`config.mk`:
```
export PLATFORM = asap7
export DESIGN_NAME = arbiter_flat
export DESIGN_NICKNAME = d
export VERILOG_FILES = /design/src/rtl/mcdf_pkg.sv /design/src/rtl/arbiter_if.sv /design/src/rtl/arb_pick.sv /design/src/rtl/arbiter.sv /design/src/flat_wrapper.sv
export SDC_FILE = /design/constraint.sdc
export NUM_CORES = 1
export LEC_CHECK = 0
export ABC_AREA = 1
export BUFFER_PORTS_ARGS = -buffer_cell BUFx2_ASAP7_75t_R
export CORE_UTILIZATION = 47
export CORNER = BC
export CTS_CLUSTER_DIAMETER = 50
export DETAILED_ROUTE_END_ITERATION = 10
export GPL_TIMING_DRIVEN = 0
export PLACE_DENSITY_LB_ADDON = 0.08
export SYNTH_ARGS = -nofsm -noshare
export SYNTH_HDL_FRONTEND = slang
export SYNTH_SLANG_ARGS = --single-unit
export TNS_END_PERCENT = 30
```
`constraint.sdc`:
```
# times in ps, capacitances in fF
create_clock -name clk -period 457 [get_ports clk]
set_input_delay 114.25 -clock clk [delete_from_list [all_inputs] [get_ports clk]]
set_output_delay 114.25 -clock clk [all_outputs]
set_load 1 [all_outputs]
```
`src/rtl/mcdf_pkg.sv`:
```
// Shared types and constants for the uplink arbiter: FSM states, channel ids,
// data width and the packet-length decode.
package mcdf_pkg;

  localparam int DATA_WIDE = 32;
  localparam int NUM_CH    = 3;

  typedef enum logic {
    IDLE = 1'b0,
    XFER = 1'b1
  } state_t;

  localparam logic [1:0] CHID_IDLE = 2'b00;
  localparam logic [1:0] CHID_CH0  = 2'b01;
  localparam logic [1:0] CHID_CH1  = 2'b10;
  localparam logic [1:0] CHID_CH2  = 2'b11;

  // Codes above 3 saturate at the maximum packet size.
  function automatic logic [5:0] len_decode(input logic [2:0] code);
    case (code)
      3'd0:    len_decode = 6'd4;
      3'd1:    len_decode = 6'd8;
      3'd2:    len_decode = 6'd16;
      default: len_decode = 6'd32;
    endcase
  endfunction

endpackage

```
`src/rtl/arbiter_if.sv`:
```
// Channel-side and uplink-side handshake bundle of the arbiter.
// slave = arbiter side, master = the environment driving channels and the uplink sink.
interface arbiter_if;

  logic                           ch0_valid, ch1_valid, ch2_valid;
  logic [mcdf_pkg::DATA_WIDE-1:0] ch0_data, ch1_data, ch2_data;
  logic                           ch0_ready, ch1_ready, ch2_ready;
  logic [1:0]                     ch0_prio, ch1_prio, ch2_prio;
  logic [2:0]                     ch0_len, ch1_len, ch2_len;
  logic [2:0]                     ch_en;
  logic                           arb_uplink_ready;
  logic                           arb_uplink_valid;
  logic [1:0]                     arb_uplink_chid;
  logic [mcdf_pkg::DATA_WIDE-1:0] arb_uplink_data;

  modport slave (
    input  ch0_valid, ch1_valid, ch2_valid,
    input  ch0_data, ch1_data, ch2_data,
    input  ch0_prio, ch1_prio, ch2_prio,
    input  ch0_len, ch1_len, ch2_len,
    input  ch_en, arb_uplink_ready,
    output ch0_ready, ch1_ready, ch2_ready,
    output arb_uplink_valid, arb_uplink_chid, arb_uplink_data
  );

  modport master (
    output ch0_valid, ch1_valid, ch2_valid,
    output ch0_data, ch1_data, ch2_data,
    output ch0_prio, ch1_prio, ch2_prio,
    output ch0_len, ch1_len, ch2_len,
    output ch_en, arb_uplink_ready,
    input  ch0_ready, ch1_ready, ch2_ready,
    input  arb_uplink_valid, arb_uplink_chid, arb_uplink_data
  );

endinterface

```
`src/rtl/arb_pick.sv`:
```
// Combinational winner select: lowest prio value wins, ties go round-robin
// starting at the channel after last. One-hot grant, all-zero with no candidates.
module arb_pick
  import mcdf_pkg::*;
(
  input  logic [NUM_CH-1:0]      cand,
  input  logic [NUM_CH-1:0][1:0] prio,
  input  logic [1:0]             last,
  output logic [NUM_CH-1:0]      grant
);

  logic [1:0] best_prio;
  logic [1:0] idx;
  logic       found;

  always_comb begin
    best_prio = 2'd3;
    for (int i = 0; i < NUM_CH; i++) begin
      if (cand[i] && (prio[i] < best_prio)) best_prio = prio[i];
    end

    // Walk the ring once, beginning just past the last winner.
    grant = '0;
    found = 1'b0;
    idx   = last;
    for (int k = 0; k < NUM_CH; k++) begin
      idx = (idx == 2'd2) ? 2'd0 : idx + 2'd1;
      if (!found && cand[idx] && (prio[idx] == best_prio)) begin
        grant[idx] = 1'b1;
        found      = 1'b1;
      end
    end
  end

endmodule

```
`src/rtl/arbiter.sv`:
```
// Three-channel packet arbiter: grant registers in IDLE, then XFER streams len words with
// combinational valid/data/ready pass-through; uplink backpressure or source bubbles stall the beat count.
module arbiter
  import mcdf_pkg::*;
(
  input  logic     clk,
  input  logic     rst,
  arbiter_if.slave bus
);

  state_t                          state, state_n;
  logic [5:0]                      cnt, cnt_n;
  logic [5:0]                      len_q, len_n;
  logic [1:0]                      sel, sel_n;
  logic [1:0]                      last, last_n;
  logic [NUM_CH-1:0]               valid_v, cand, grant, ready_v;
  logic [NUM_CH-1:0][1:0]          prio_v;
  logic [NUM_CH-1:0][2:0]          len_v;
  logic [NUM_CH-1:0][DATA_WIDE-1:0] data_v;

  assign valid_v = {bus.ch2_valid, bus.ch1_valid, bus.ch0_valid};
  assign prio_v  = {bus.ch2_prio, bus.ch1_prio, bus.ch0_prio};
  assign len_v   = {bus.ch2_len, bus.ch1_len, bus.ch0_len};
  assign data_v  = {bus.ch2_data, bus.ch1_data, bus.ch0_data};
  assign cand    = valid_v & bus.ch_en;

  arb_pick u_pick (
    .cand  (cand),
    .prio  (prio_v),
    .last  (last),
    .grant (grant)
  );

  always_ff @(posedge clk or posedge rst) begin
    if (rst) begin
      state <= IDLE;
      cnt   <= '0;
      len_q <= 6'd4;
      sel   <= 2'd0;
      last  <= 2'd2;
    end else begin
      state <= state_n;
      cnt   <= cnt_n;
      len_q <= len_n;
      sel   <= sel_n;
      last  <= last_n;
    end
  end

  always_comb begin
    state_n              = state;
    cnt_n                = cnt;
    len_n                = len_q;
    sel_n                = sel;
    last_n               = last;
    ready_v              = '0;
    bus.arb_uplink_valid = 1'b0;
    bus.arb_uplink_data  = '0;
    bus.arb_uplink_chid  = CHID_IDLE;

    case (state)
      IDLE: begin
        if (|grant) begin
          state_n = XFER;
          sel_n   = grant[1] ? 2'd1 : (grant[2] ? 2'd2 : 2'd0);
          len_n   = len_decode(len_v[sel_n]);
          cnt_n   = '0;
        end
      end
      XFER: begin
        bus.arb_uplink_valid = valid_v[sel];
        bus.arb_uplink_data  = data_v[sel];
        bus.arb_uplink_chid  = (sel == 2'd0) ? CHID_CH0 : ((sel == 2'd1) ? CHID_CH1 : CHID_CH2);
        ready_v[sel]         = bus.arb_uplink_ready;
        if (valid_v[sel] && bus.arb_uplink_ready) begin
          if (cnt == len_q - 6'd1) begin
            state_n = IDLE;
            cnt_n   = '0;
            last_n  = sel;
          end else begin
            cnt_n = cnt + 6'd1;
          end
        end
      end
      default: state_n = IDLE;
    endcase
  end

  assign bus.ch0_ready = ready_v[0];
  assign bus.ch1_ready = ready_v[1];
  assign bus.ch2_ready = ready_v[2];

endmodule

```
`src/flat_wrapper.sv`:
```
// flat-port wrapper written by rule: the top's interface ports become plain ports
module arbiter_flat import mcdf_pkg::*;
  (clk, rst, bus_ch0_valid, bus_ch1_valid, bus_ch2_valid, bus_ch0_data, bus_ch1_data, bus_ch2_data, bus_ch0_prio, bus_ch1_prio, bus_ch2_prio, bus_ch0_len, bus_ch1_len, bus_ch2_len, bus_ch_en, bus_arb_uplink_ready, bus_ch0_ready, bus_ch1_ready, bus_ch2_ready, bus_arb_uplink_valid, bus_arb_uplink_chid, bus_arb_uplink_data);
  arbiter_if bus_i ();
  input  logic clk;
  input  logic rst;
  input wire logic [$bits(bus_i.ch0_valid)-1:0] bus_ch0_valid;
  input wire logic [$bits(bus_i.ch1_valid)-1:0] bus_ch1_valid;
  input wire logic [$bits(bus_i.ch2_valid)-1:0] bus_ch2_valid;
  input wire logic [$bits(bus_i.ch0_data)-1:0] bus_ch0_data;
  input wire logic [$bits(bus_i.ch1_data)-1:0] bus_ch1_data;
  input wire logic [$bits(bus_i.ch2_data)-1:0] bus_ch2_data;
  input wire logic [$bits(bus_i.ch0_prio)-1:0] bus_ch0_prio;
  input wire logic [$bits(bus_i.ch1_prio)-1:0] bus_ch1_prio;
  input wire logic [$bits(bus_i.ch2_prio)-1:0] bus_ch2_prio;
  input wire logic [$bits(bus_i.ch0_len)-1:0] bus_ch0_len;
  input wire logic [$bits(bus_i.ch1_len)-1:0] bus_ch1_len;
  input wire logic [$bits(bus_i.ch2_len)-1:0] bus_ch2_len;
  input wire logic [$bits(bus_i.ch_en)-1:0] bus_ch_en;
  input wire logic [$bits(bus_i.arb_uplink_ready)-1:0] bus_arb_uplink_ready;
  output wire logic [$bits(bus_i.ch0_ready)-1:0] bus_ch0_ready;
  output wire logic [$bits(bus_i.ch1_ready)-1:0] bus_ch1_ready;
  output wire logic [$bits(bus_i.ch2_ready)-1:0] bus_ch2_ready;
  output wire logic [$bits(bus_i.arb_uplink_valid)-1:0] bus_arb_uplink_valid;
  output wire logic [$bits(bus_i.arb_uplink_chid)-1:0] bus_arb_uplink_chid;
  output wire logic [$bits(bus_i.arb_uplink_data)-1:0] bus_arb_uplink_data;
  assign bus_i.ch0_valid = bus_ch0_valid;
  assign bus_i.ch1_valid = bus_ch1_valid;
  assign bus_i.ch2_valid = bus_ch2_valid;
  assign bus_i.ch0_data = bus_ch0_data;
  assign bus_i.ch1_data = bus_ch1_data;
  assign bus_i.ch2_data = bus_ch2_data;
  assign bus_i.ch0_prio = bus_ch0_prio;
  assign bus_i.ch1_prio = bus_ch1_prio;
  assign bus_i.ch2_prio = bus_ch2_prio;
  assign bus_i.ch0_len = bus_ch0_len;
  assign bus_i.ch1_len = bus_ch1_len;
  assign bus_i.ch2_len = bus_ch2_len;
  assign bus_i.ch_en = bus_ch_en;
  assign bus_i.arb_uplink_ready = bus_arb_uplink_ready;
  assign bus_ch0_ready = bus_i.ch0_ready;
  assign bus_ch1_ready = bus_i.ch1_ready;
  assign bus_ch2_ready = bus_i.ch2_ready;
  assign bus_arb_uplink_valid = bus_i.arb_uplink_valid;
  assign bus_arb_uplink_chid = bus_i.arb_uplink_chid;
  assign bus_arb_uplink_data = bus_i.arb_uplink_data;
  arbiter u_core (.clk(clk), .rst(rst), .bus(bus_i));
endmodule
```
==> key figures, run 1 <==
Status
  – Status: complete, no violations

Route
  – Number of detailed-route iterations in the first pass: 4
  – Number of remaining DRC errors: 0
  – Via count: about 3500
  – Initial drt markers: 57
  – Wire per inst: roughly 1.8 microns
  – Antenna viol nets, final: 0
  – Final WL: 972 microns
  – Number of vias per cell: approximately 6.3

Critical path
  – Required @ worst endpoint: around 470 ps
  – Max FO, Critical Path: 6
  – Type of origin of the critical path: input pin
  – CP endpoint kind: flop
  – WP data arrival: roughly 390 ps
  – Critical path type: in2reg

GRT
  – Busiest grt layer: M2
  – Global Route M4 Usage: under 10%
  – Vias in the first global route: 3392
  – M3 GRT Util: slightly above 20%
  – GRT Util Overall: between 10% and 20%
  – First-pass GRT wire length: about 1600 microns
  – Largest net degree at the start of global routing: 16
  – Gr ovfl total: 0
  – GR Util M2: a little under a quarter

Placement
  – Pre-CTS WS: 49.5 ps
  – Routability cong.: about 0.56
  – HPWL after detailed placement: 850 microns
  – Placed Area: roughly 49 sq um
  – Buffers added on ports: about 160
  – Post-Place Cells: between 500 and 600

Floorplan
  – Std-Cell Rows: 31
  – Die height: between 10 and 15 microns
  – Initial Utilization: about half
  – Area of the core: 71.4 sq um
  – DIE AREA: 112 sq um
  – Die X: 10.6 microns
  – I/O pins: 158

Timing
  – Final Hold Fails: 0
  – RSZ-0062 raised after global routing: no
  – Relative max-transition margin: a little over two thirds
  – Clk_skew: around 2.1 ps
  – Post-route minimum period: about 380 ps
  – Hold_ws: approximately 40 ps
  – Least-Margin Pin Slew: 93.5 ps
  – Slew Viols, Final: 0
  – Final worst slack: ~80 ps
  – Post-route clock period utilization: 82.7%
  – F_max: roughly 2600 MHz
  – Post-route setup TNS: 0 ps
  – Setup violations, final: 0

Clock network
  – Cts bufs inserted: 3
  – CTS tree: built
  – CTS hold repair buffers: 0
  – Clk Latency, worst-skew pair: just over 30 ps
  – Sink Count: 15
  – H-tree depth: 1
  – Clk slew on worst S/H paths: 19 ps
  – CTS resizes: 0
  – Clock Path Buffers: 2
  – CTS Root Cell: BUFx2
  – Setup Buffers After CTS: 0

Layout
  – Fin cells: 545
  – Fin area: 49.0 sq um
  – Diodes inserted: 0
  – Final nets: a little over 600
  – Syn-to-layout area delta: 40.7%
  – Share of cells above drive strength 1: approximately 52%
  – Fin util: 68.6%

Hold path
  – Hold WC Path Type: reg2reg

Synthesis
  – Register area share after synthesis: about 16%
  – Synth unique cells: 29
  – Yosys warns: 1
  – Syn Std Cell Area: 34.8 sq um
  – Syn Area/Cell: 0.113 sq um
  – Flops & latches, synth: 15
  – Synthesized instance count: roughly 310

Power
  – Power Density: approximately 13000 mW/mm^2
  – Leak: around 28 nW
  – Power, Total: between 0.6 and 0.7 mW
  – VDD IR max: ~2700 uV

Run
  – Maxcap violations: 0
cells in the final DEF (no fill, tap or decap), types with 2 or more instances in the layout:
| master | synthesis | routed |
|---|---|---|
| NAND2x1 | 19 | 19 |
| INVx2 | 6 | 6 |
| DFFASRHQNx1 | 15 | 15 |
| OR2x2 | 5 | 5 |
| INVx1 | 24 | 24 |
| TIEHIx1 | 1 | 15 |
| AO21x1 | 41 | 41 |
| BUFx6f | 2 | 2 |
| AO22x1 | 34 | 34 |
| AND3x1 | 10 | 10 |
| NAND3x1 | 6 | 6 |
| BUFx2 | 13 | 174 |
| AO32x1 | 3 | 3 |
| NOR2x1 | 21 | 21 |
| NAND2x2 | 6 | 6 |
| AND2x2 | 40 | 40 |
| OAI21x1 | 22 | 22 |
| AOI21x1 | 19 | 19 |
| XOR2x2 | 7 | 7 |
| OA21x2 | 4 | 4 |
| AO221x1 | 2 | 2 |
per-layer routing:
| metal | share of wire, % | wire, microns |
|---|---|---|
| M2 | 35 | 344 |
| M3 | 43 | 418 |
| M4 | 15 | 150 |
| M5 | 6.0 | 58 |
| M6 | 0 | 0 |
| M7 | 0 | 0 |
flip-flops by register name, indices dropped and copies added (netlist names):
| signal | cells |
|---|---|
| u_core.cnt | 6 |
| u_core.len_q | 4 |
| u_core.last | 2 |
| u_core.sel | 2 |
| u_core.state | 1 |
area by class of cell:
| class | count | area [sq um] |
|---|---|---|
| multi-input combinational | 246 | 26.3 |
| sequential | 15 | 5.69 |
| clock buffer | 4 | 0.292 |
| inverter | 31 | 1.50 |
| timing repair buffer | 157 | 11.4 |
| buffer | 15 | 1.24 |
| fill | 430 | 22.4 |
| tie | 15 | 0.656 |
| tap | 62 | 1.81 |
where the power goes:
part | switching, mW | internal [mW]
clock | 0.0152 | 0.0117
combinational | 0.229 | 0.274
sequential | 0.0192 | 0.0636
total | 0.263 | 0.350
path summary, 6_finish.rpt:
path | endpoint | startpoint | cells after the start | slack [ps]
max | u_core.cnt[0] | bus_ch1_prio[1] | 18 | 79
min | u_core.cnt[2] | u_core.cnt[2] | 1 | 40
max reg2reg | u_core.cnt[5] | u_core.last[1] | 15 | 123
min reg2reg | u_core.cnt[2] | u_core.cnt[2] | 1 | 40
max in group asynchronous | u_core.len_q[2] | rst | 2 | 314
min in group asynchronous | u_core.cnt[4] | rst | 2 | 101
cell usage after synthesis:
library cell,instances,area [sq um]
NOR2x2,1,0.146
AOI221x1,1,0.204
TIEHIx1,1,0.0437
INVx1,24,1.05
INVx2,6,0.350
NAND2x1,19,1.66
AND2x2,40,3.50
OA21x2,4,0.408
XOR2x2,7,1.12
AOI21x1,19,2.22
AO21x1,41,3.59
NAND3x1,6,0.962
AND3x1,10,0.875
INVx5,1,0.102
AO221x1,2,0.292
BUFx6f,2,0.292
XNOR2x2,1,0.160
BUFx2,13,0.948
NAND2x2,6,0.875
AO32x1,3,0.350
AND4x1,1,0.102
NOR2x1,21,1.84
OA211x2,1,0.117
AO22x1,34,4.46
DFFASRHQNx1,15,5.69
NAND3x2,1,0.292
OAI21x1,22,2.57
AOI211x1,1,0.175
OR2x2,5,0.437
kinds of logic after synthesis:
family,count (synthesis),synth area share [%]
xor+xnor,8,3.69
flops,15,16.3
compound gates,128,41.3
other cells,1,0.126
simple gates,110,30.7
buf+inv,46,7.87
worst max-delay path, cell delays in order:
cell	delay, ps
BUFx2	13
INVx2	10
NAND3x1	14
NAND2x2	12
INVx2	10
NAND2x2	11
AOI211x1	27
OAI21x1	15
NAND2x1	14
NAND2x1	16
NOR2x1	11
AOI21x1	23
NAND2x2	17
NOR2x1	14
AOI21x1	20
OR2x2	24
BUFx6f	15
OAI21x1	9
No activity file was read; power rests on OpenSTA's default activity.
==> run 2, diff against run 1 <==
- clock period: 457 -> 360 ps (I/O delays scaled with it)
==> run 2 against run 1 <==
Register-to-register slack got worse by 93 ps; sequential share of layout area decreased by 0.17 points; clock power increased by 27%; combinational power increased by 30%; non-clock buffer count increased by 7; utilization increased by 1.0 points; hold slack unchanged; final cell count increased by 1.3%; power increased by 29%; critical path depth decreased by 2.
==> key figures, run 2 (same netlist as run 1, synthesis figures left out) <==
Status
  – Status: complete, no violations

Timing
  – RSZ-0062 raised after global routing: no
  – Relative max-transition margin: 70.8% (about the same)
  – Final worst slack: 17.5 ps (-61.4 ps)
  – Post-route minimum period: approximately 340 ps
  – F_max: just under 3000 MHz
  – Post-route clock period utilization: 95.1%
  – Post-route setup TNS: 0 ps (unchanged)
  – Clk_skew: 2.13 ps (-0.00305 ps)
  – Setup violations, final: 0 (unchanged)
  – Least-Margin Pin Slew: 93.6 ps (+0.0722 ps)
  – Slew Viols, Final: 0 (unchanged)
  – Final Hold Fails: 0 (unchanged)

Route
  – Via count: 3489 (+0.95%)
  – Initial drt markers: 45 (-21%)
  – Number of detailed-route iterations in the first pass: 4 (unchanged)
  – Wire per inst: 1.77 microns (-0.66%)
  – Number of vias per cell: 6.32 (-0.33%)
  – Final WL: 978 microns (+0.62%)
  – M3 WL: 424 microns (+1.4%)
  – Routed M4 length: 152 microns (+1.3%)
  – Routed length on M2: 342 microns (-0.58%)
  – Number of remaining DRC errors: 0 (unchanged)
  – Antenna viol nets, final: 0 (unchanged)

Floorplan
  – I/O pins: 158 (unchanged)
  – Area of the core: 71.4 sq um (unchanged)
  – DIE AREA: 112 sq um (unchanged)
  – Die X: 10.6 microns (unchanged)
  – Initial Utilization: 48.8% (unchanged)
  – Std-Cell Rows: 31 (unchanged)
  – Die height: 10.6 microns (unchanged)

Critical path
  – Max FO, Critical Path: 6 (unchanged)
  – WP data arrival: 359 ps (-36 ps)
  – Critical path type: in2reg
  – Reg2Reg Launch Point: u_core.last[1]
  – Critical path's top delay family: simple AND/OR/NAND/NOR gates
  – Type of origin of the critical path: input pin
  – Reg2Reg Depth: 15 (unchanged)
  – CP startpoint: bus_ch1_prio[1]
  – CP max stage cell: NAND3x1
  – CP endpoint kind: flop
  – Worst Path Buf+Inv: 3 (-1)
  – Max stage delay on crit path: 27 ps (about the same)
  – Total stage count of the critical path: 16 (-2)
  – Ordered list of cells on the worst path: BUFx2, INVx2, NAND3x1, NAND2x2, AO21x1, AOI211x1, OAI21x1, NAND2x1, AOI21x1, NAND3x1, NAND2x2, NOR2x1, AOI21x1, OR2x2, BUFx6f, OAI21x1
  – Required @ worst endpoint: 377 ps (-97 ps)

Hold path
  – Hold Path Depth: 1 (unchanged)
  – HP Start: u_core.cnt[2]
  – Hold WC Path Type: reg2reg

GRT
  – Gr ovfl total: 0 (unchanged)
  – Vias in the first global route: 3392 (unchanged)
  – GRT Util Overall: 10.4% (unchanged)
  – First-pass GRT wire length: 1550 microns (unchanged)
  – Largest net degree at the start of global routing: 16 (unchanged)

Power
  – Leak: 29.4 nW (+3.5%)
  – VDD IR max: 3410 uV (+28%)
  – Power Density: 16000 mW/mm^2 (+28%)

Clock network
  – Clk slew on worst S/H paths: 19 ps (about the same)
  – CTS tree: built
  – Clk Latency, worst-skew pair: 31 ps (about the same)
  – H-tree depth: 1 (unchanged)
  – Clock Path Buffers: 2 (unchanged)
  – Sink Count: 15 (unchanged)
  – Cts bufs inserted: 3 (unchanged)
  – CTS Root Cell: BUFx2
  – CTS hold repair buffers: 0 (unchanged)

Placement
  – Post-Place Cells: 541 (unchanged)
  – Buffers added on ports: 157 (unchanged)
  – Pre-CTS WS: -23.3 ps (-72.8 ps)
  – Routability cong.: 0.559 (unchanged)
  – HPWL after detailed placement: 850 microns (unchanged)

Layout
  – Diodes inserted: 0 (unchanged)
  – Top Registers: u_core.cnt: 6 flops, u_core.len_q: 4 flops
  – Biggest register: u_core.cnt
  – Most frequent cells in the layout: BUFx2, AO21x1, AND2x2
  – Fin cells: 552 (+1.3%)
  – Commonest non-fill, non-tap cell in the layout: BUFx2
  – Largest register FFs: 6 (unchanged)
  – Syn-to-layout area delta: 42.8%
  – Final nets: 611 (+1.2%)
  – Share of cells above drive strength 1: 52.4% (+0.90 points)
  – Fillers: 420 (-2.3%)

Run
  – Maxcap violations: 0 (unchanged)
[run 2: changes by cell type in the layout (fill, tap and decap cells not counted)]
cell | before | now
BUFx3 | 0 | 7
NAND3x1 | 6 | 5
NAND3x2 | 1 | 2
[run 2: metrics by stage]
step	utilization, %	area (sq um)	hold slack, ps	power, mW
final	69.6	49.7	40.4	0.794
after global routing	69.6	49.7	43.4	0.827
after CTS	68.6	49.0	40.8	0.783
after detailed placement	68.2	48.7	40.6	0.750
after global placement	68.2	48.7	40.3	0.742
after floorplan	-	35.4	38.6	0.592
[run 2: worst register-to-register path: stages (launching register included)]
cell	delay (ps)
DFFASRHQNx1	44
BUFx6f	18
INVx5	11
NOR2x2	19
AOI221x1	33
INVx2	18
OAI21x1	12
NAND2x1	17
AOI21x1	20
NAND3x1	27
NAND2x2	15
NOR2x1	14
AOI21x1	20
OR2x2	24
BUFx6f	15
OAI21x1	10
[run 2: path summary, 6_finish.rpt]
| path | slack (ps) | to |
|---|---|---|
| min in group asynchronous | 76 | u_core.cnt[4] |
| hold reg to reg | 40 | u_core.cnt[2] |
| hold / removal | 40 | u_core.cnt[2] |
| max in group asynchronous | 241 | u_core.len_q[2] |
| setup / recovery | 18 | u_core.cnt[0] |
| setup reg to reg | 31 | u_core.cnt[5] |
[run 2: where the power goes]
part	internal [mW]	total, mW	switching [mW]
logic	0.359	0.655	0.296
clock network	0.0148	0.0341	0.0193
registers	0.0807	0.105	0.0243
[run 2: layout make-up]
cell class	instances	area (sq um)	area share, %
plain buffers	15	1.24	2.49
clock buffers	4	0.292	0.587
inverters	31	1.50	3.02
multi-input cells	246	26.5	53.3
flip-flops and latches	15	5.69	11.4
well taps	62	1.81	3.64
tie cells	15	0.656	1.32
repair buffers	164	12.1	24.3
[run 2: per-layer routing]
layer	share of wire (%)	vias up	GRT usage [%]
M6	0	0	0
M2	35	1765	23.3
M5	5.9	0	3.28
M1	-	1418	-
M3	43	245	20.4
M4	16	61	3.52
M7	0	-	0
[run 2: what timing repair did]
item / CTS / global route
setup buffers: 0 / 7
setup endpoints to repair: 0 / 9
resized for setup: 0 / 1
